This design was run with modified .lib files in place of the original ASAP7 PDK's. Gate delays, capacitances and power were changed (see the excerpt below), so these are not the results of the original ASAP7. The PDK's .lef, .gds and wire RC files are unchanged.

## config.mk

```make
export PLATFORM = asap7
export DESIGN_NAME = alu_wb_handshake_flat
export DESIGN_NICKNAME = d
export VERILOG_FILES = /design/src/rtl/alu_wb_handshake_if.sv /design/src/rtl/alu_wb_handshake.sv /design/src/flat_wrapper.sv
export SDC_FILE = /design/constraint.sdc
export NUM_CORES = 1
export LEC_CHECK = 0
export BC_NLDM_LIB_FILES = /design/modified/asap7sc7p5t_AO_RVT_FF_nldm_211120.lib /design/modified/asap7sc7p5t_INVBUF_RVT_FF_nldm_220122.lib /design/modified/asap7sc7p5t_OA_RVT_FF_nldm_211120.lib /design/modified/asap7sc7p5t_SIMPLE_RVT_FF_nldm_211120.lib /design/modified/asap7sc7p5t_SEQ_RVT_FF_nldm_220123.lib
export BUFFER_PORTS_ARGS = -buffer_cell BUFx2_ASAP7_75t_R
export CAP_MARGIN = 0
export CORE_MARGIN = 1
export CORE_UTILIZATION = 55
export CORNER = BC
export CTS_CLUSTER_DIAMETER = 25
export DETAILED_ROUTE_END_ITERATION = 10
export PLACE_DENSITY_LB_ADDON = 0.3
export SYNTH_ARGS = -nofsm -noshare
export SYNTH_HDL_FRONTEND = slang
export SYNTH_SLANG_ARGS = --single-unit
```

## constraint.sdc

```tcl
# times in ps, capacitances in fF
create_clock -name clk -period 410 [get_ports clk]
set_input_delay 61.5 -clock clk [delete_from_list [all_inputs] [get_ports clk]]
set_output_delay 61.5 -clock clk [all_outputs]
set_load 1 [all_outputs]
```

## src/rtl/alu_wb_handshake_if.sv

```systemverilog
// ALU-result / register-file writeback bundle.
// slave = writeback stage view, master = ALU + register file view.
interface alu_wb_handshake_if;
  logic        in_valid;
  logic        in_ready;
  logic [31:0] in_result;
  logic [4:0]  in_rd;
  logic        in_we;
  logic        in_set_flags;
  logic        in_zero;
  logic        in_neg;
  logic        in_carry;
  logic        in_ovf;
  logic        wb_req;
  logic        wb_ack;
  logic [4:0]  wb_addr;
  logic [31:0] wb_data;
  logic [3:0]  flags;
  logic        wb_busy;
  logic        wb_err;

  modport slave (
    input  in_valid, in_result, in_rd, in_we,
    input  in_set_flags, in_zero, in_neg,
    input  in_carry, in_ovf, wb_ack,
    output in_ready, wb_req, wb_addr, wb_data,
    output flags, wb_busy, wb_err
  );

  modport master (
    output in_valid, in_result, in_rd, in_we,
    output in_set_flags, in_zero, in_neg,
    output in_carry, in_ovf, wb_ack,
    input  in_ready, wb_req, wb_addr, wb_data,
    input  flags, wb_busy, wb_err
  );
endinterface

```

## src/rtl/alu_wb_handshake.sv

```systemverilog
// ALU writeback stage: result FIFO, flags register and
// 4-phase req/ack delivery to the register file.
module alu_wb_handshake #(
  parameter int DEPTH       = 2,
  parameter int SYNC_STAGES = 2,
  parameter int TIMEOUT     = 255
) (
  input logic              clk,
  input logic              rst_n,
  alu_wb_handshake_if.slave bus
);

  localparam int AW = $clog2(DEPTH);
  localparam int CW = AW + 1;

  typedef struct packed {
    logic [4:0]  rd;
    logic [31:0] data;
  } wb_ent_t;

  typedef enum logic [1:0] {
    S_IDLE,
    S_REQ,
    S_REL
  } state_t;

  wb_ent_t          r_mem [DEPTH];
  logic [AW-1:0]    r_wptr;
  logic [AW-1:0]    r_rptr;
  logic [CW-1:0]    r_cnt;
  logic [SYNC_STAGES-1:0] r_sync;
  state_t           r_state;
  logic             r_req;
  logic [4:0]       r_addr;
  logic [31:0]      r_data;
  logic [3:0]       r_flags;
  logic             r_err;
  logic [7:0]       r_tmo;

  logic    w_full;
  logic    w_empty;
  logic    w_acc;
  logic    w_push;
  logic    w_pop;
  logic    w_ack;
  logic    w_tmo_hit;
  logic    w_tmo_sat;
  wb_ent_t w_head;

  assign w_full    = (r_cnt == CW'(DEPTH));
  assign w_empty   = (r_cnt == '0);
  assign w_acc     = bus.in_valid & ~w_full;
  assign w_push    = w_acc & bus.in_we
                   & (bus.in_rd != 5'd0);
  assign w_ack     = r_sync[SYNC_STAGES-1];
  assign w_pop     = (r_state == S_REQ) & w_ack;
  assign w_head    = r_mem[r_rptr];
  assign w_tmo_hit = (r_tmo == 8'(TIMEOUT - 1));
  assign w_tmo_sat = (r_tmo == 8'(TIMEOUT));

  assign bus.in_ready = ~w_full;
  assign bus.wb_req   = r_req;
  assign bus.wb_addr  = r_addr;
  assign bus.wb_data  = r_data;
  assign bus.flags    = r_flags;
  assign bus.wb_err   = r_err;
  assign bus.wb_busy  = ~w_empty
                      | (r_state != S_IDLE);

  // Ack may be asynchronous; nothing reads it before the last stage.
  always_ff @(posedge clk or negedge rst_n) begin
    if (!rst_n) begin
      r_sync <= '0;
    end else begin
      r_sync <= {r_sync[SYNC_STAGES-2:0],
                 bus.wb_ack};
    end
  end

  always_ff @(posedge clk or negedge rst_n) begin
    if (!rst_n) begin
      r_wptr <= '0;
      r_rptr <= '0;
      r_cnt  <= '0;
      for (int i = 0; i < DEPTH; i++) begin
        r_mem[i] <= '0;
      end
    end else begin
      if (w_push) begin
        r_mem[r_wptr] <= '{rd:   bus.in_rd,
                           data: bus.in_result};
        r_wptr <= r_wptr + AW'(1);
      end
      if (w_pop) begin
        r_rptr <= r_rptr + AW'(1);
      end
      r_cnt <= r_cnt + CW'(w_push) - CW'(w_pop);
    end
  end

  // Flags track every accepted op, regardless of writeback.
  always_ff @(posedge clk or negedge rst_n) begin
    if (!rst_n) begin
      r_flags <= '0;
    end else if (w_acc & bus.in_set_flags) begin
      r_flags <= {bus.in_zero, bus.in_neg,
                  bus.in_carry, bus.in_ovf};
    end
  end

  always_ff @(posedge clk or negedge rst_n) begin
    if (!rst_n) begin
      r_state <= S_IDLE;
      r_req   <= 1'b0;
      r_addr  <= '0;
      r_data  <= '0;
      r_err   <= 1'b0;
      r_tmo   <= '0;
    end else begin
      unique case (r_state)
        S_IDLE: begin
          if (!w_empty) begin
            r_addr  <= w_head.rd;
            r_data  <= w_head.data;
            r_req   <= 1'b1;
            r_tmo   <= '0;
            r_state <= S_REQ;
          end
        end
        S_REQ: begin
          if (w_ack) begin
            r_req   <= 1'b0;
            r_tmo   <= '0;
            r_state <= S_REL;
          end else begin
            if (!w_tmo_sat) r_tmo <= r_tmo + 8'd1;
            if (w_tmo_hit)  r_err <= 1'b1;
          end
        end
        S_REL: begin
          if (!w_ack) begin
            r_tmo   <= '0;
            r_state <= S_IDLE;
          end else begin
            if (!w_tmo_sat) r_tmo <= r_tmo + 8'd1;
            if (w_tmo_hit)  r_err <= 1'b1;
          end
        end
        default: begin
          r_req   <= 1'b0;
          r_state <= S_IDLE;
        end
      endcase
    end
  end

endmodule

```

## src/flat_wrapper.sv

```systemverilog
// flat-port wrapper written by rule: the top's interface ports become plain ports
module alu_wb_handshake_flat 
#(
  parameter int DEPTH       = 2,
  parameter int SYNC_STAGES = 2,
  parameter int TIMEOUT     = 255
)
  (clk, rst_n, bus_in_valid, bus_in_result, bus_in_rd, bus_in_we, bus_in_set_flags, bus_in_zero, bus_in_neg, bus_in_carry, bus_in_ovf, bus_wb_ack, bus_in_ready, bus_wb_req, bus_wb_addr, bus_wb_data, bus_flags, bus_wb_busy, bus_wb_err);
  alu_wb_handshake_if bus_i ();
  input logic clk;
  input logic rst_n;
  input wire logic [$bits(bus_i.in_valid)-1:0] bus_in_valid;
  input wire logic [$bits(bus_i.in_result)-1:0] bus_in_result;
  input wire logic [$bits(bus_i.in_rd)-1:0] bus_in_rd;
  input wire logic [$bits(bus_i.in_we)-1:0] bus_in_we;
  input wire logic [$bits(bus_i.in_set_flags)-1:0] bus_in_set_flags;
  input wire logic [$bits(bus_i.in_zero)-1:0] bus_in_zero;
  input wire logic [$bits(bus_i.in_neg)-1:0] bus_in_neg;
  input wire logic [$bits(bus_i.in_carry)-1:0] bus_in_carry;
  input wire logic [$bits(bus_i.in_ovf)-1:0] bus_in_ovf;
  input wire logic [$bits(bus_i.wb_ack)-1:0] bus_wb_ack;
  output wire logic [$bits(bus_i.in_ready)-1:0] bus_in_ready;
  output wire logic [$bits(bus_i.wb_req)-1:0] bus_wb_req;
  output wire logic [$bits(bus_i.wb_addr)-1:0] bus_wb_addr;
  output wire logic [$bits(bus_i.wb_data)-1:0] bus_wb_data;
  output wire logic [$bits(bus_i.flags)-1:0] bus_flags;
  output wire logic [$bits(bus_i.wb_busy)-1:0] bus_wb_busy;
  output wire logic [$bits(bus_i.wb_err)-1:0] bus_wb_err;
  assign bus_i.in_valid = bus_in_valid;
  assign bus_i.in_result = bus_in_result;
  assign bus_i.in_rd = bus_in_rd;
  assign bus_i.in_we = bus_in_we;
  assign bus_i.in_set_flags = bus_in_set_flags;
  assign bus_i.in_zero = bus_in_zero;
  assign bus_i.in_neg = bus_in_neg;
  assign bus_i.in_carry = bus_in_carry;
  assign bus_i.in_ovf = bus_in_ovf;
  assign bus_i.wb_ack = bus_wb_ack;
  assign bus_in_ready = bus_i.in_ready;
  assign bus_wb_req = bus_i.wb_req;
  assign bus_wb_addr = bus_i.wb_addr;
  assign bus_wb_data = bus_i.wb_data;
  assign bus_flags = bus_i.flags;
  assign bus_wb_busy = bus_i.wb_busy;
  assign bus_wb_err = bus_i.wb_err;
  alu_wb_handshake #(.DEPTH(DEPTH), .SYNC_STAGES(SYNC_STAGES), .TIMEOUT(TIMEOUT)) u_core (.clk(clk), .rst_n(rst_n), .bus(bus_i));
endmodule
```

## asap7_excerpts/config.mk

```make
# Excerpt of asap7/config.mk
# The design's config.mk overrides what is set with ?=.
export DONT_USE_CELLS          = *x1p*_ASAP7* *xp*_ASAP7*
export DONT_USE_CELLS          += SDF* ICG*
export IO_PLACER_H             ?= M4
export IO_PLACER_V             ?= M5
export MIN_ROUTING_LAYER       ?= M2
export MIN_CLK_ROUTING_LAYER   ?= M4
export MAX_ROUTING_LAYER       ?= M7
```

## asap7_excerpts/tech.lef

```lef
# Excerpt of asap7/lef/asap7_tech_1x_201209.lef
LAYER M1
  TYPE ROUTING ;
  DIRECTION VERTICAL ;
  PITCH 0.036 ;
  WIDTH 0.018 ;
END M1
LAYER M2
  TYPE ROUTING ;
  DIRECTION HORIZONTAL ;
  WIDTH 0.018 ;
  PITCH 0.045 0.036 ;
END M2
LAYER M3
  TYPE ROUTING ;
  DIRECTION VERTICAL ;
  PITCH 0.036 ;
  WIDTH 0.018 ;
END M3
LAYER M4
  TYPE ROUTING ;
  DIRECTION HORIZONTAL ;
  PITCH 0.048 ;
  WIDTH 0.024 ;
END M4
LAYER M5
  TYPE ROUTING ;
  DIRECTION VERTICAL ;
  PITCH 0.048 ;
  WIDTH 0.024 ;
END M5
LAYER M6
  TYPE ROUTING ;
  DIRECTION HORIZONTAL ;
  PITCH 0.064 ;
  WIDTH 0.032 ;
END M6
LAYER M7
  TYPE ROUTING ;
  DIRECTION VERTICAL ;
  PITCH 0.064 ;
  WIDTH 0.032 ;
  TYPE ROUTING ;
  DIRECTION VERTICAL ;
END M7
# Excerpt of asap7/lef/asap7sc7p5t_28_R_1x_220121a.lef
SITE asap7sc7p5t
  CLASS CORE ;
  SIZE 0.054 BY 0.270 ;
END asap7sc7p5t
```

## asap7_excerpts/setRC.tcl

```tcl
# Excerpt of asap7/setRC.tcl
# Resistance in kohm and capacitance in fF, per um of wire. Final timing uses extracted values instead.
set_layer_rc -layer M2 -resistance 4.62311E-02 -capacitance 1.84542E-01
set_layer_rc -layer M3 -resistance 3.63251E-02 -capacitance 1.53955E-01
set_layer_rc -layer M4 -resistance 2.03083E-02 -capacitance 1.89434E-01
set_layer_rc -layer M5 -resistance 1.93005E-02 -capacitance 1.71593E-01
set_layer_rc -layer M6 -resistance 1.18619E-02 -capacitance 1.76146E-01
set_layer_rc -layer M7 -resistance 1.25311E-02 -capacitance 1.47030E-01
set_wire_rc -signal -resistance 3.23151E-02 -capacitance 1.73323E-01
set_wire_rc -clock -resistance 5.13971E-02 -capacitance 1.44549E-01
```

## asap7_excerpts/modified/cells.lib

```liberty
/* Modified .lib (not the original ASAP7 values) */
/* An excerpt, not the whole library; the values are the modified ones that the flow read. Cells:
   for some kinds of gate, the type with the most instances after synthesis. Some cells of the worst
   setup path after synthesis are included. Some of that path's arcs have their delay table, with
   only the index points near the path's slews and loads. Where several tables fit an arc's edges,
   the slowest sets its delay; tables that set no delay on this path are left out. The other tables
   are samples, cut to their first index points. All files have the units and conditions of the
   first. Everything else is left out. */
/* /design/modified/asap7sc7p5t_AO_RVT_FF_nldm_211120.lib (modified) */
library (asap7sc7p5t_AO_RVT_FF_nldm_211120) {
  delay_model : table_lookup;
  capacitive_load_unit (1,ff);
  leakage_power_unit : "1pW";
  time_unit : "1ps";
  voltage_unit : "1V";
  nom_voltage : 0.77;
  lu_table_template (delay_template_7x7_x1) {
    variable_1 : input_net_transition;
    variable_2 : total_output_net_capacitance;
  }
  power_lut_template (power_template_7x7_x1) {
    variable_1 : input_transition_time;
    variable_2 : total_output_net_capacitance;
  }
  cell (AO21x1_ASAP7_75t_R) {
    area : 0.08748;
    leakage_power () {
      value : 208.318;
    }
    pin (Y) {
      direction : output;
      function : "(A1 * A2) + (B)";
      max_capacitance : 46.08;
      timing () {
        related_pin : "A1";
        timing_sense : positive_unate;
        timing_type : combinational;
        cell_rise (delay_template_7x7_x1) {
          index_1 ("5, 10");
          index_2 ("0.72, 1.44, 2.88");
          values ( \
            "14.5205, 17.1992, 21.9972", \
            "15.5544, 18.2375, 23.0291" \
          );
        }
      }
      internal_power () {
        related_pin : "B";
        when : "(!A1 * !A2)";
        rise_power (power_template_7x7_x1) {
          index_1 ("5, 10");
          index_2 ("0.72, 1.44");
          values ( \
            "0.0722465, 0.0756453", \
            "0.0687776, 0.0715743" \
          );
        }
      }
    }
    pin (A1) {
      direction : input;
      capacitance : 0.595208;
      rise_capacitance : 0.595208;
      fall_capacitance : 0.587133;
    }
    pin (A2) {
      direction : input;
      capacitance : 0.608806;
      rise_capacitance : 0.608806;
      fall_capacitance : 0.608641;
    }
    pin (B) {
      direction : input;
      capacitance : 0.609084;
      rise_capacitance : 0.601745;
      fall_capacitance : 0.609084;
    }
  }
}
/* /design/modified/asap7sc7p5t_INVBUF_RVT_FF_nldm_220122.lib (modified) */
library (asap7sc7p5t_INVBUF_RVT_FF_nldm_211120) {
  lu_table_template (delay_template_7x7_x1) {
    variable_1 : input_net_transition;
    variable_2 : total_output_net_capacitance;
  }
  cell (BUFx2_ASAP7_75t_R) {
    area : 0.0729;
    leakage_power () {
      value : 165.259;
    }
    pin (Y) {
      direction : output;
      function : "A";
      max_capacitance : 92.16;
    }
    pin (A) {
      direction : input;
      capacitance : 0.502027;
      rise_capacitance : 0.502027;
      fall_capacitance : 0.501734;
    }
  }
  cell (BUFx3_ASAP7_75t_R) {
    area : 0.08748;
    pin (Y) {
      direction : output;
      function : "A";
      max_capacitance : 92.16;
      timing () {
        related_pin : "A";
        timing_sense : positive_unate;
        timing_type : combinational;
        cell_rise (delay_template_7x7_x1) {
          index_1 ("40, 80, 160");
          index_2 ("5.76, 11.52");
          values ( \
            "32.2411, 39.4186", \
            "38.6843, 45.8892", \
            "46.9756, 54.1637" \
          );
        }
      }
    }
    pin (A) {
      direction : input;
      capacitance : 0.603356;
      rise_capacitance : 0.603228;
      fall_capacitance : 0.603356;
    }
  }
  cell (INVx1_ASAP7_75t_R) {
    area : 0.04374;
    leakage_power () {
      value : 48.272;
    }
    pin (Y) {
      direction : output;
      function : "!A";
      max_capacitance : 46.08;
      timing () {
        related_pin : "A";
        timing_sense : negative_unate;
        timing_type : combinational;
        cell_rise (delay_template_7x7_x1) {
          index_1 ("5, 10, 20");
          index_2 ("0.72, 1.44");
          values ( \
            "8.28838, 11.4399", \
            "10.647, 14.1236", \
            "13.985, 18.6029" \
          );
        }
      }
    }
    pin (A) {
      direction : input;
      capacitance : 0.806785;
      rise_capacitance : 0.80674;
      fall_capacitance : 0.806785;
    }
  }
}
/* /design/modified/asap7sc7p5t_OA_RVT_FF_nldm_211120.lib (modified) */
library (asap7sc7p5t_OA_RVT_FF_nldm_211120) {
  lu_table_template (delay_template_7x7_x1) {
    variable_1 : input_net_transition;
    variable_2 : total_output_net_capacitance;
  }
  power_lut_template (power_template_7x7_x1) {
    variable_1 : input_transition_time;
    variable_2 : total_output_net_capacitance;
  }
  cell (OA211x2_ASAP7_75t_R) {
    area : 0.11664;
    pin (Y) {
      direction : output;
      function : "(A1 * B * C) + (A2 * B * C)";
      max_capacitance : 92.16;
      timing () {
        related_pin : "C";
        timing_sense : positive_unate;
        timing_type : combinational;
        when : "(A1 * A2 * B)";
        cell_fall (delay_template_7x7_x1) {
          index_1 ("20, 40, 80");
          index_2 ("1.44, 2.88");
          values ( \
            "65.1807, 71.1428", \
            "79.6538, 85.62", \
            "104.254, 110.602" \
          );
        }
      }
    }
    pin (A1) {
      direction : input;
      capacitance : 0.514108;
      rise_capacitance : 0.509807;
      fall_capacitance : 0.514108;
    }
    pin (A2) {
      direction : input;
      capacitance : 0.541898;
      rise_capacitance : 0.541564;
      fall_capacitance : 0.541898;
    }
    pin (B) {
      direction : input;
      capacitance : 0.415166;
      rise_capacitance : 0.415166;
      fall_capacitance : 0.408776;
    }
    pin (C) {
      direction : input;
      capacitance : 0.424898;
      rise_capacitance : 0.424898;
      fall_capacitance : 0.417185;
    }
  }
  cell (OA21x2_ASAP7_75t_R) {
    area : 0.10206;
    leakage_power () {
      value : 163.382;
    }
    pin (Y) {
      direction : output;
      function : "(A1 * B) + (A2 * B)";
      max_capacitance : 92.16;
      timing () {
        related_pin : "A2";
        timing_sense : positive_unate;
        timing_type : combinational;
        cell_rise (delay_template_7x7_x1) {
          index_1 ("10, 20, 40, 80");
          index_2 ("1.44, 2.88");
          values ( \
            "33.8489, 39.0285", \
            "39.4104, 44.5764", \
            "47.0191, 52.3201", \
            "57.0974, 62.486" \
          );
        }
      }
      internal_power () {
        related_pin : "B";
        when : "(!A1 * A2)";
        rise_power (power_template_7x7_x1) {
          index_1 ("5, 10, 20");
          index_2 ("1.44, 2.88, 5.76");
          values ( \
            "0.183513, 0.192006, 0.201469", \
            "0.178526, 0.186455, 0.196422", \
            "0.174507, 0.180181, 0.183676" \
          );
        }
      }
    }
    pin (A1) {
      direction : input;
      capacitance : 0.587439;
      rise_capacitance : 0.579614;
      fall_capacitance : 0.587439;
    }
    pin (A2) {
      direction : input;
      capacitance : 0.616065;
      rise_capacitance : 0.616065;
      fall_capacitance : 0.616;
    }
    pin (B) {
      direction : input;
      capacitance : 0.604505;
      rise_capacitance : 0.604505;
      fall_capacitance : 0.597789;
    }
  }
}
/* /design/modified/asap7sc7p5t_SIMPLE_RVT_FF_nldm_211120.lib (modified) */
library (asap7sc7p5t_SIMPLE_RVT_FF_nldm_250407) {
  lu_table_template (delay_template_7x7) {
    variable_1 : input_net_transition;
    variable_2 : total_output_net_capacitance;
  }
  cell (AND2x2_ASAP7_75t_R) {
    area : 0.08748;
    cell_leakage_power : 212.024;
    leakage_power () {
      value : 212.024;
    }
    pin (Y) {
      direction : output;
      function : "(A * B)";
      max_capacitance : 92.16;
      timing () {
        related_pin : "A";
        timing_sense : positive_unate;
        timing_type : combinational;
        cell_rise (delay_template_7x7) {
          index_1 ("5, 10");
          index_2 ("1.44, 2.88");
          values ( \
            "18.7645, 21.9776", \
            "20.017, 23.227" \
          );
        }
      }
    }
    pin (A) {
      direction : input;
      capacitance : 0.531595;
      rise_capacitance : 0.531595;
      fall_capacitance : 0.520982;
    }
    pin (B) {
      direction : input;
      capacitance : 0.54239;
      rise_capacitance : 0.541571;
      fall_capacitance : 0.54239;
    }
  }
  cell (NAND2x1_ASAP7_75t_R) {
    area : 0.08748;
    cell_leakage_power : 113.185;
    leakage_power () {
      value : 113.185;
    }
    pin (Y) {
      direction : output;
      function : "(!A) + (!B)";
      max_capacitance : 46.08;
    }
    pin (A) {
      direction : input;
      capacitance : 0.906343;
      rise_capacitance : 0.906343;
      fall_capacitance : 0.87806;
    }
    pin (B) {
      direction : input;
      capacitance : 0.907662;
      rise_capacitance : 0.90631;
      fall_capacitance : 0.907662;
    }
  }
  cell (NAND2x2_ASAP7_75t_R) {
    area : 0.1458;
    pin (Y) {
      direction : output;
      function : "(!A) + (!B)";
      max_capacitance : 92.16;
      timing () {
        related_pin : "B";
        timing_sense : negative_unate;
        timing_type : combinational;
        cell_rise (delay_template_7x7) {
          index_1 ("10, 20, 40");
          index_2 ("5.76, 11.52");
          values ( \
            "29.0866, 45.2042", \
            "36.0553, 52.2261", \
            "47.503, 66.4563" \
          );
        }
      }
    }
    pin (A) {
      direction : input;
      capacitance : 1.76324;
      rise_capacitance : 1.76324;
      fall_capacitance : 1.7104;
    }
    pin (B) {
      direction : input;
      capacitance : 1.86628;
      rise_capacitance : 1.86308;
      fall_capacitance : 1.86628;
    }
  }
  cell (NOR2x1_ASAP7_75t_R) {
    area : 0.08748;
    cell_leakage_power : 101.379;
    leakage_power () {
      value : 101.379;
    }
    pin (Y) {
      direction : output;
      function : "(!A * !B)";
      max_capacitance : 46.08;
      timing () {
        related_pin : "A";
        timing_sense : negative_unate;
        timing_type : combinational;
        cell_rise (delay_template_7x7) {
          index_1 ("5, 10, 20");
          index_2 ("0.72, 1.44");
          values ( \
            "7.48223, 9.5654", \
            "8.8262, 10.9759", \
            "10.5577, 13.1207" \
          );
        }
      }
    }
    pin (A) {
      direction : input;
      capacitance : 0.882446;
      rise_capacitance : 0.852728;
      fall_capacitance : 0.882446;
    }
    pin (B) {
      direction : input;
      capacitance : 0.894394;
      rise_capacitance : 0.894394;
      fall_capacitance : 0.892806;
    }
  }
  cell (OR3x1_ASAP7_75t_R) {
    area : 0.08748;
    cell_leakage_power : 130.324;
    leakage_power () {
      value : 130.324;
    }
    pin (Y) {
      direction : output;
      function : "(A) + (B) + (C)";
      max_capacitance : 46.08;
    }
    pin (A) {
      direction : input;
      capacitance : 0.817119;
      rise_capacitance : 0.817119;
      fall_capacitance : 0.815584;
    }
    pin (B) {
      direction : input;
      capacitance : 0.766484;
      rise_capacitance : 0.751825;
      fall_capacitance : 0.766484;
    }
    pin (C) {
      direction : input;
      capacitance : 0.807835;
      rise_capacitance : 0.791454;
      fall_capacitance : 0.807835;
    }
  }
  cell (OR5x1_ASAP7_75t_R) {
    area : 0.11664;
    pin (Y) {
      direction : output;
      function : "(A) + (B) + (C) + (D) + (E)";
      max_capacitance : 46.08;
      timing () {
        related_pin : "E";
        timing_sense : positive_unate;
        timing_type : combinational;
        cell_fall (delay_template_7x7) {
          index_1 ("5, 10, 20");
          index_2 ("1.44, 2.88");
          values ( \
            "70.4073, 80.865", \
            "72.0875, 82.5674", \
            "75.045, 85.5103" \
          );
        }
      }
    }
    pin (A) {
      direction : input;
      capacitance : 0.709175;
      rise_capacitance : 0.709175;
      fall_capacitance : 0.706795;
    }
    pin (B) {
      direction : input;
      capacitance : 0.653097;
      rise_capacitance : 0.638855;
      fall_capacitance : 0.653097;
    }
    pin (C) {
      direction : input;
      capacitance : 0.650593;
      rise_capacitance : 0.635659;
      fall_capacitance : 0.650593;
    }
    pin (D) {
      direction : input;
      capacitance : 0.6511;
      rise_capacitance : 0.635006;
      fall_capacitance : 0.6511;
    }
    pin (E) {
      direction : input;
      capacitance : 0.702061;
      rise_capacitance : 0.684943;
      fall_capacitance : 0.702061;
    }
  }
  cell (TIEHIx1_ASAP7_75t_R) {
    area : 0.04374;
    cell_leakage_power : 2.23995;
    leakage_power () {
      value : 2.23995;
    }
    pin (H) {
      direction : output;
      function : "1";
    }
  }
  cell (XNOR2x2_ASAP7_75t_R) {
    area : 0.16038;
    cell_leakage_power : 223.829;
    leakage_power () {
      value : 223.829;
    }
    pin (Y) {
      direction : output;
      function : "(A * B) + (!A * !B)";
      max_capacitance : 92.16;
      timing () {
        related_pin : "A";
        timing_sense : non_unate;
        timing_type : combinational;
        cell_rise (delay_template_7x7) {
          index_1 ("5, 10, 20");
          index_2 ("1.44, 2.88, 5.76");
          values ( \
            "27.5779, 30.5936, 36.0078", \
            "29.1146, 32.1375, 37.5462", \
            "31.8042, 34.8231, 40.2458" \
          );
        }
      }
    }
    pin (A) {
      direction : input;
      capacitance : 0.984838;
      rise_capacitance : 0.979005;
      fall_capacitance : 0.984838;
    }
    pin (B) {
      direction : input;
      capacitance : 0.923049;
      rise_capacitance : 0.923049;
      fall_capacitance : 0.835577;
    }
  }
}
/* /design/modified/asap7sc7p5t_SEQ_RVT_FF_nldm_220123.lib (modified) */
library (asap7sc7p5t_SEQ_RVT_FF_nldm_220123) {
  lu_table_template (delay_template_7x7) {
    variable_1 : input_net_transition;
    variable_2 : total_output_net_capacitance;
  }
  power_lut_template (passive_power_template_7x1) {
    variable_1 : input_transition_time;
  }
  cell (DFFASRHQNx1_ASAP7_75t_R) {
    area : 0.37908;
    leakage_power () {
      value : 350.835;
    }
    pin (QN) {
      direction : output;
      function : "IQN";
      max_capacitance : 46.08;
      timing () {
        related_pin : "CLK";
        timing_sense : non_unate;
        timing_type : rising_edge;
        cell_rise (delay_template_7x7) {
          index_1 ("5, 10, 20");
          index_2 ("0.72, 1.44");
          values ( \
            "45.0716, 49.3805", \
            "46.92, 51.2412", \
            "50.2235, 54.5452" \
          );
        }
      }
    }
    pin (CLK) {
      direction : input;
      capacitance : 0.543404;
      rise_capacitance : 0.543404;
      fall_capacitance : 0.543195;
      internal_power () {
        when : "(!D * !RESETN * !SETN * !QN)";
        rise_power (passive_power_template_7x1) {
          index_1 ("5, 10");
          values ( \
            "0.17394, 0.171423" \
          );
        }
      }
    }
    pin (D) {
      direction : input;
      capacitance : 0.673303;
      rise_capacitance : 0.673303;
      fall_capacitance : 0.670152;
    }
    pin (RESETN) {
      direction : input;
      capacitance : 0.867142;
      rise_capacitance : 0.867142;
      fall_capacitance : 0.864327;
    }
    pin (SETN) {
      direction : input;
      capacitance : 1.25762;
      rise_capacitance : 1.25508;
      fall_capacitance : 1.25762;
    }
    ff (IQN,IQNN) {
      clear : "!SETN";
      clocked_on : "CLK";
      next_state : "!D";
      preset : "!RESETN";
    }
  }
}
```

Results with the modified .lib:
# Word level (Yosys, flattened, before mapping)
# Cells that the tools add are included.
# totals
register_bits	133
in_bits	47
word_cells	78
# op_classes
n_addsub	5
n_lt_le_gt_ge	3
eq_ne	10
mux	22
n_bitwise	11
reduce_logical	12
# ops
cell	count
2-to-1 mux 37 bit	4
bitwise mux 74 bit	1
demux 37 bit (select 1 bit)	1
2-to-1 mux 8 bit	4
one-hot mux 8 bit (3 select lines)	1
equality test 8 bit, second input constant	2
AND reduction 3 bit	3
adder 8 x 1 -> 8 bit, second input constant	1
2-to-1 mux 2 bit	3
inequality test 2 bit, second input constant	3
one-hot mux 2 bit (3 select lines)	1
bitwise AND 1 bit	5
2-to-1 mux 1 bit	5
nonzero test 5 bit	1
equality test 2 bit, second input constant	2
>= comparator 2 bit, second input constant	2
zero test 2 bit	2
inequality test 2 x 1 -> 1 bit, second input constant	2
NOT 1 -> 2 bit	2
AND reduction 2 bit	2
nonzero test 2 bit	2
NOT 1 bit	3
one-hot mux 1 bit (3 select lines)	1
nonzero test 3 bit	1
other kinds (8)	9

# Depth between registers and ports, before layout
# depth
ltp_word	7
mapped_depth	8

# Least setup slack after synthesis
# Ideal clock, no wire load.
# synth_timing
path_kind	in2reg
from	input port bus_in_rd[4]
to	register u_core.r_mem[14] (netlist name)
setup_time_ps	18.7
t_arrival_ps	346.5
t_required_ps	391.3
setup_slack_ps	44.9
path_stages	6
cell_sequence	OR5x1 > OA211x2 > BUFx6f > NAND2x2 > BUFx3 > OA21x2
# synth_between
elab_chain_cells	2
# synth_rtl
element	line	rtl
from (decl)	flat_wrapper.sv:14	input wire logic [$bits(bus_i.in_rd)-1:0] bus_in_rd;
nonzero test 5 bit	alu_wb_handshake.sv:54	& (bus.in_rd != 5'd0);
bitwise AND 1 bit	alu_wb_handshake.sv:54	
to (signal, indexed assignment)	alu_wb_handshake.sv:90	r_mem[r_wptr] <= '{rd: bus.in_rd,
to (decl)	alu_wb_handshake.sv:27	wb_ent_t r_mem [DEPTH];
# No other way between the ends.
# A chain may end at the register's enable or synchronous reset.

# Worst setup path after layout
# layout_timing
from	input port bus_in_rd[4]
to	register u_core.r_mem[19] (netlist name)
# The elaborated chain is that of the path after synthesis.

# The excerpt's cells in the synthesized netlist
# synth_cell_usage
lib_cell	count	total_area_um2
DFFASRHQNx1	133	50.418
AO21x1	104	9.098
NOR2x1	63	5.511
OA21x2	61	6.226
NAND2x1	60	5.249
INVx1	58	2.537
AND2x2	42	3.674
BUFx2	31	2.260
OR3x1	6	0.525
XNOR2x2	4	0.642
BUFx3	2	0.175
NAND2x2	1	0.146
OA211x2	1	0.117
OR5x1	1	0.117
TIEHIx1	1	0.044
other types (12)	30	3.572
total	598	90.309

# Slew, load and delay along the worst setup path after synthesis
# Ideal clock, no wire load.
# synth_launch
path_kind	in2reg
port_arrival_ps	61.5
# synth_arcs
lib_cell	pins	edges	input_slew_ps	fanout	output_load_fF	arc_delay_ps	t_out_ps
OR5x1	E->Y	fall->fall	0.0	3	1.83	71.6	133.1
OA211x2	C->Y	fall->fall	35.1	1	1.16	75.0	208.0
BUFx6f	A->Y	fall->fall	21.8	7	5.96	24.9	232.9
NAND2x2	B->Y	fall->rise	11.9	9	8.36	37.7	270.7
BUFx3	A->Y	rise->rise	73.3	10	6.15	38.1	308.7
OA21x2	A2->Y	rise->rise	22.8	1	0.67	37.7	346.5
# synth_path_end
t_arrival_ps	346.5
t_required_ps	391.3
setup_slack_ps	44.9

Results with the modified .lib:
==> out/metrics.yaml <==
detailed_routing:
  vias: 6140
  first_pass_iters: 3
  route.detailed.wl_per_inst_um: 1.68
  antenna_left: 0
  drcViolationCount: 0
  wl_um: 1630
  drtIter0Drc: 189
  via_per_inst: 6.36
grt:
  grt.overflow.total: 0
  grt_max_degree: 68
  grt_pass1_wl_um: 2740
  grt_pass1_vias: 6065
  groute.usage.overall_pct: 9.71
sta:
  maxSlewViolCount: 0
  fin_hold_ws_ps: 10.8
  hold_viol: 0
  setup_viol: 0
  final.setup.worst_slack_ps: 61.3
  fmax_mhz: 2870
  fin_tns_setup_ps: 0
  worst_slew_pin_slew_ps: 186
  rsz0062_at_grt: "no"
  finalCritPeriodShare_pct: 85.0
  skew_ps: 3.92
  fin_crit_ps: 349
  slew-limit-headroom_pct: 42.0
floorplan:
  fp.dieH_um: 14.8
  core-area_um2: 162
  dieArea_um2: 219
  ios: 92
  rows: 47
  initial_core_util_pct: 55.8
  die_w_um: 14.8
finish:
  fin_area_um2: 113
  post-route-util_pct: 69.7
  final_cell_count_no_fill: 966
  diodes: 0
  final_cell_mix: "BUFx2 (133), DFFASRHQNx1 (133), TIEHIx1 (133)"
  drive_gt1_share_pct: 33.1
  fillers: 825
  final_nets: 906
  area_growth_pct: 24.9
synth:
  yosysTopAreaCellShare_pct: 55.8
  synth_seq_cells: 133
  synth_top_area_cell: "DFFASRHQNx1"
  synth_cell_types: 27
  synth_area_um2: 90.3
  synth.avg_cell_area_um2: 0.151
  seq_area_frac_synth_pct: 55.8
  synthTopCellsByArea: "DFFASRHQNx1 (56%), AO21x1 (10%), OA21x2 (6.9%)"
  ys_warn_count: 1
  syn_inst: 598
setup_path:
  cpLargestDelayFamily: "compound AO/OA/AOI/OAI gates"
  critical_path_class: "in2reg"
  required_ps: 478
  crit_buf_inv: 3
  crit_path_top_delay_cell: "OA211x2"
  crit_fanout: 36
  cp.arrival_ps: 417
  cpPeakStageDelay_ps: 96
  startpoint_type: "primary input"
  crit_path_cell_trace: "BUFx2, BUFx2, OR5x1, OA211x2, NAND2x2, BUFx6f, NAND2x1, OA21x2"
  cp_common_cell: "BUFx2"
  end_kind: "register"
place:
  post-place-ws_ps: 13.5
  dpl_cell_area_um2: 104
  hpwl_um: 1080
  gp_congestion: 0.547
  port-buffer-count: 91
  dp_cells: 891
clock_tree:
  cts-root-buf: "BUFx4"
  cts_buffers: 17
  tritoncts: "built"
  cts_resized: 0
  insertion_delay_ps: 80
  path_clk_slew_ps: 15
  clock_sinks: 133
  htreeDepth: 4
  clk_path_buf_depth: 2
hold_path:
  hp-class: "in2async"
status:
  outcome: "completed"
power_and_ir_drop:
  power_per_cell_area_nw_per_um2: 17500
  leakage_nw: 104
  ir_drop_mv: 4.37
  fin_total_pwr_mw: 1.97
flow_run:
  max_cap_violations: 0
cell families (layout without fill, tap and decap cells):
group	after synthesis	in the layout	share of synthesized area, %
compound gates	178	178	18.9
xor+xnor	4	4	0.710
buf+inv	94	236	5.99
flops	133	133	55.8
other cells	1	133	0.0484
simple gates	188	188	18.5
cells in the mapped netlist:
cell,n
AO21x1,104
DFFASRHQNx1,133
OR3x1,6
NOR2x1,63
AND5x1,1
BUFx6f,3
INVx1,58
AOI21x1,3
OAI21x1,2
NAND2x2,1
AOI22x1,3
TIEHIx1,1
XNOR2x2,4
AND3x1,7
AOI221x1,1
NAND3x1,1
OAI22x1,1
OA211x2,1
AO22x1,2
BUFx2,31
AND4x1,1
NAND2x1,60
BUFx3,2
AND2x2,42
OR5x1,1
OA21x2,61
OR4x1,5
sequential cells by signal, indices dropped and copies added (netlist names):
name	flops
u_core.r_rptr	1
u_core.bus.wb_data	32
u_core.bus.flags	4
u_core.r_state	2
u_core.bus.wb_req	1
u_core.r_cnt	2
u_core.r_sync	2
u_core.bus.wb_err	1
u_core.r_tmo	8
u_core.r_mem	74
u_core.r_wptr	1
u_core.bus.wb_addr	5
path summary, 6_finish.rpt:
kind,from,slack (ps),cells after the start,endpoint
min in group clk,bus_wb_ack,13,3,u_core.r_sync[0]$_DFF_PN0_
max reg2reg,u_core.r_tmo[2]$_DFFE_PN0P_,64,5,u_core.r_tmo[1]$_DFFE_PN0P_
min,rst_n,11,1,u_core.bus.wb_data[6]$_DFFE_PN0P_
min reg2reg,u_core.r_sync[0]$_DFF_PN0_,42,1,u_core.r_sync[1]$_DFF_PN0_
max,bus_in_rd[4],61,8,u_core.r_mem[19]$_DFFE_PN0P_
max in group asynchronous,rst_n,278,2,u_core.r_mem[67]$_DFFE_PN0P_
where the power goes:
part	total (mW)	switching [mW]	leakage, nW	internal (mW)
logic	0.971	0.512	65.2	0.459
clock network	0.439	0.203	9.50	0.236
registers	0.560	0.136	28.9	0.424
total	1.97	0.851	104	1.12
worst register-to-register path, stage delays in order, from the launching register on:
cell	delay [ps]
DFFASRHQNx1	68
OR4x1	72
OR3x1	61
OR3x1	61
OA21x2	43
OAI22x1	23
metal layers:
metal,vias up,wire length [um],global-route usage [%]
M6,0,0,0
M4,79,122,2.76
M5,0,77,3.84
M2,3455,587,20.6
M1,2318,-,-
M7,-,0,0
M3,288,839,20.5
area by class of cell:
class	instances	area, um^2	area share [%]
clock buffers	27	5.09	4.51
clock inverters	5	0.379	0.336
inverters	58	2.55	2.26
multi-input cells	370	34.5	30.6
flip-flops and latches	133	50.4	44.7
well taps	94	2.74	2.43
tie cells	133	5.82	5.16
repair buffers	146	11.3	10.0
what timing repair did:
item / CTS / global route
hold buffers: 39 / 4
hold endpoints to repair: 51 / 6
setup buffers: 0 / 0
Power figures use the tool's default switching activity.
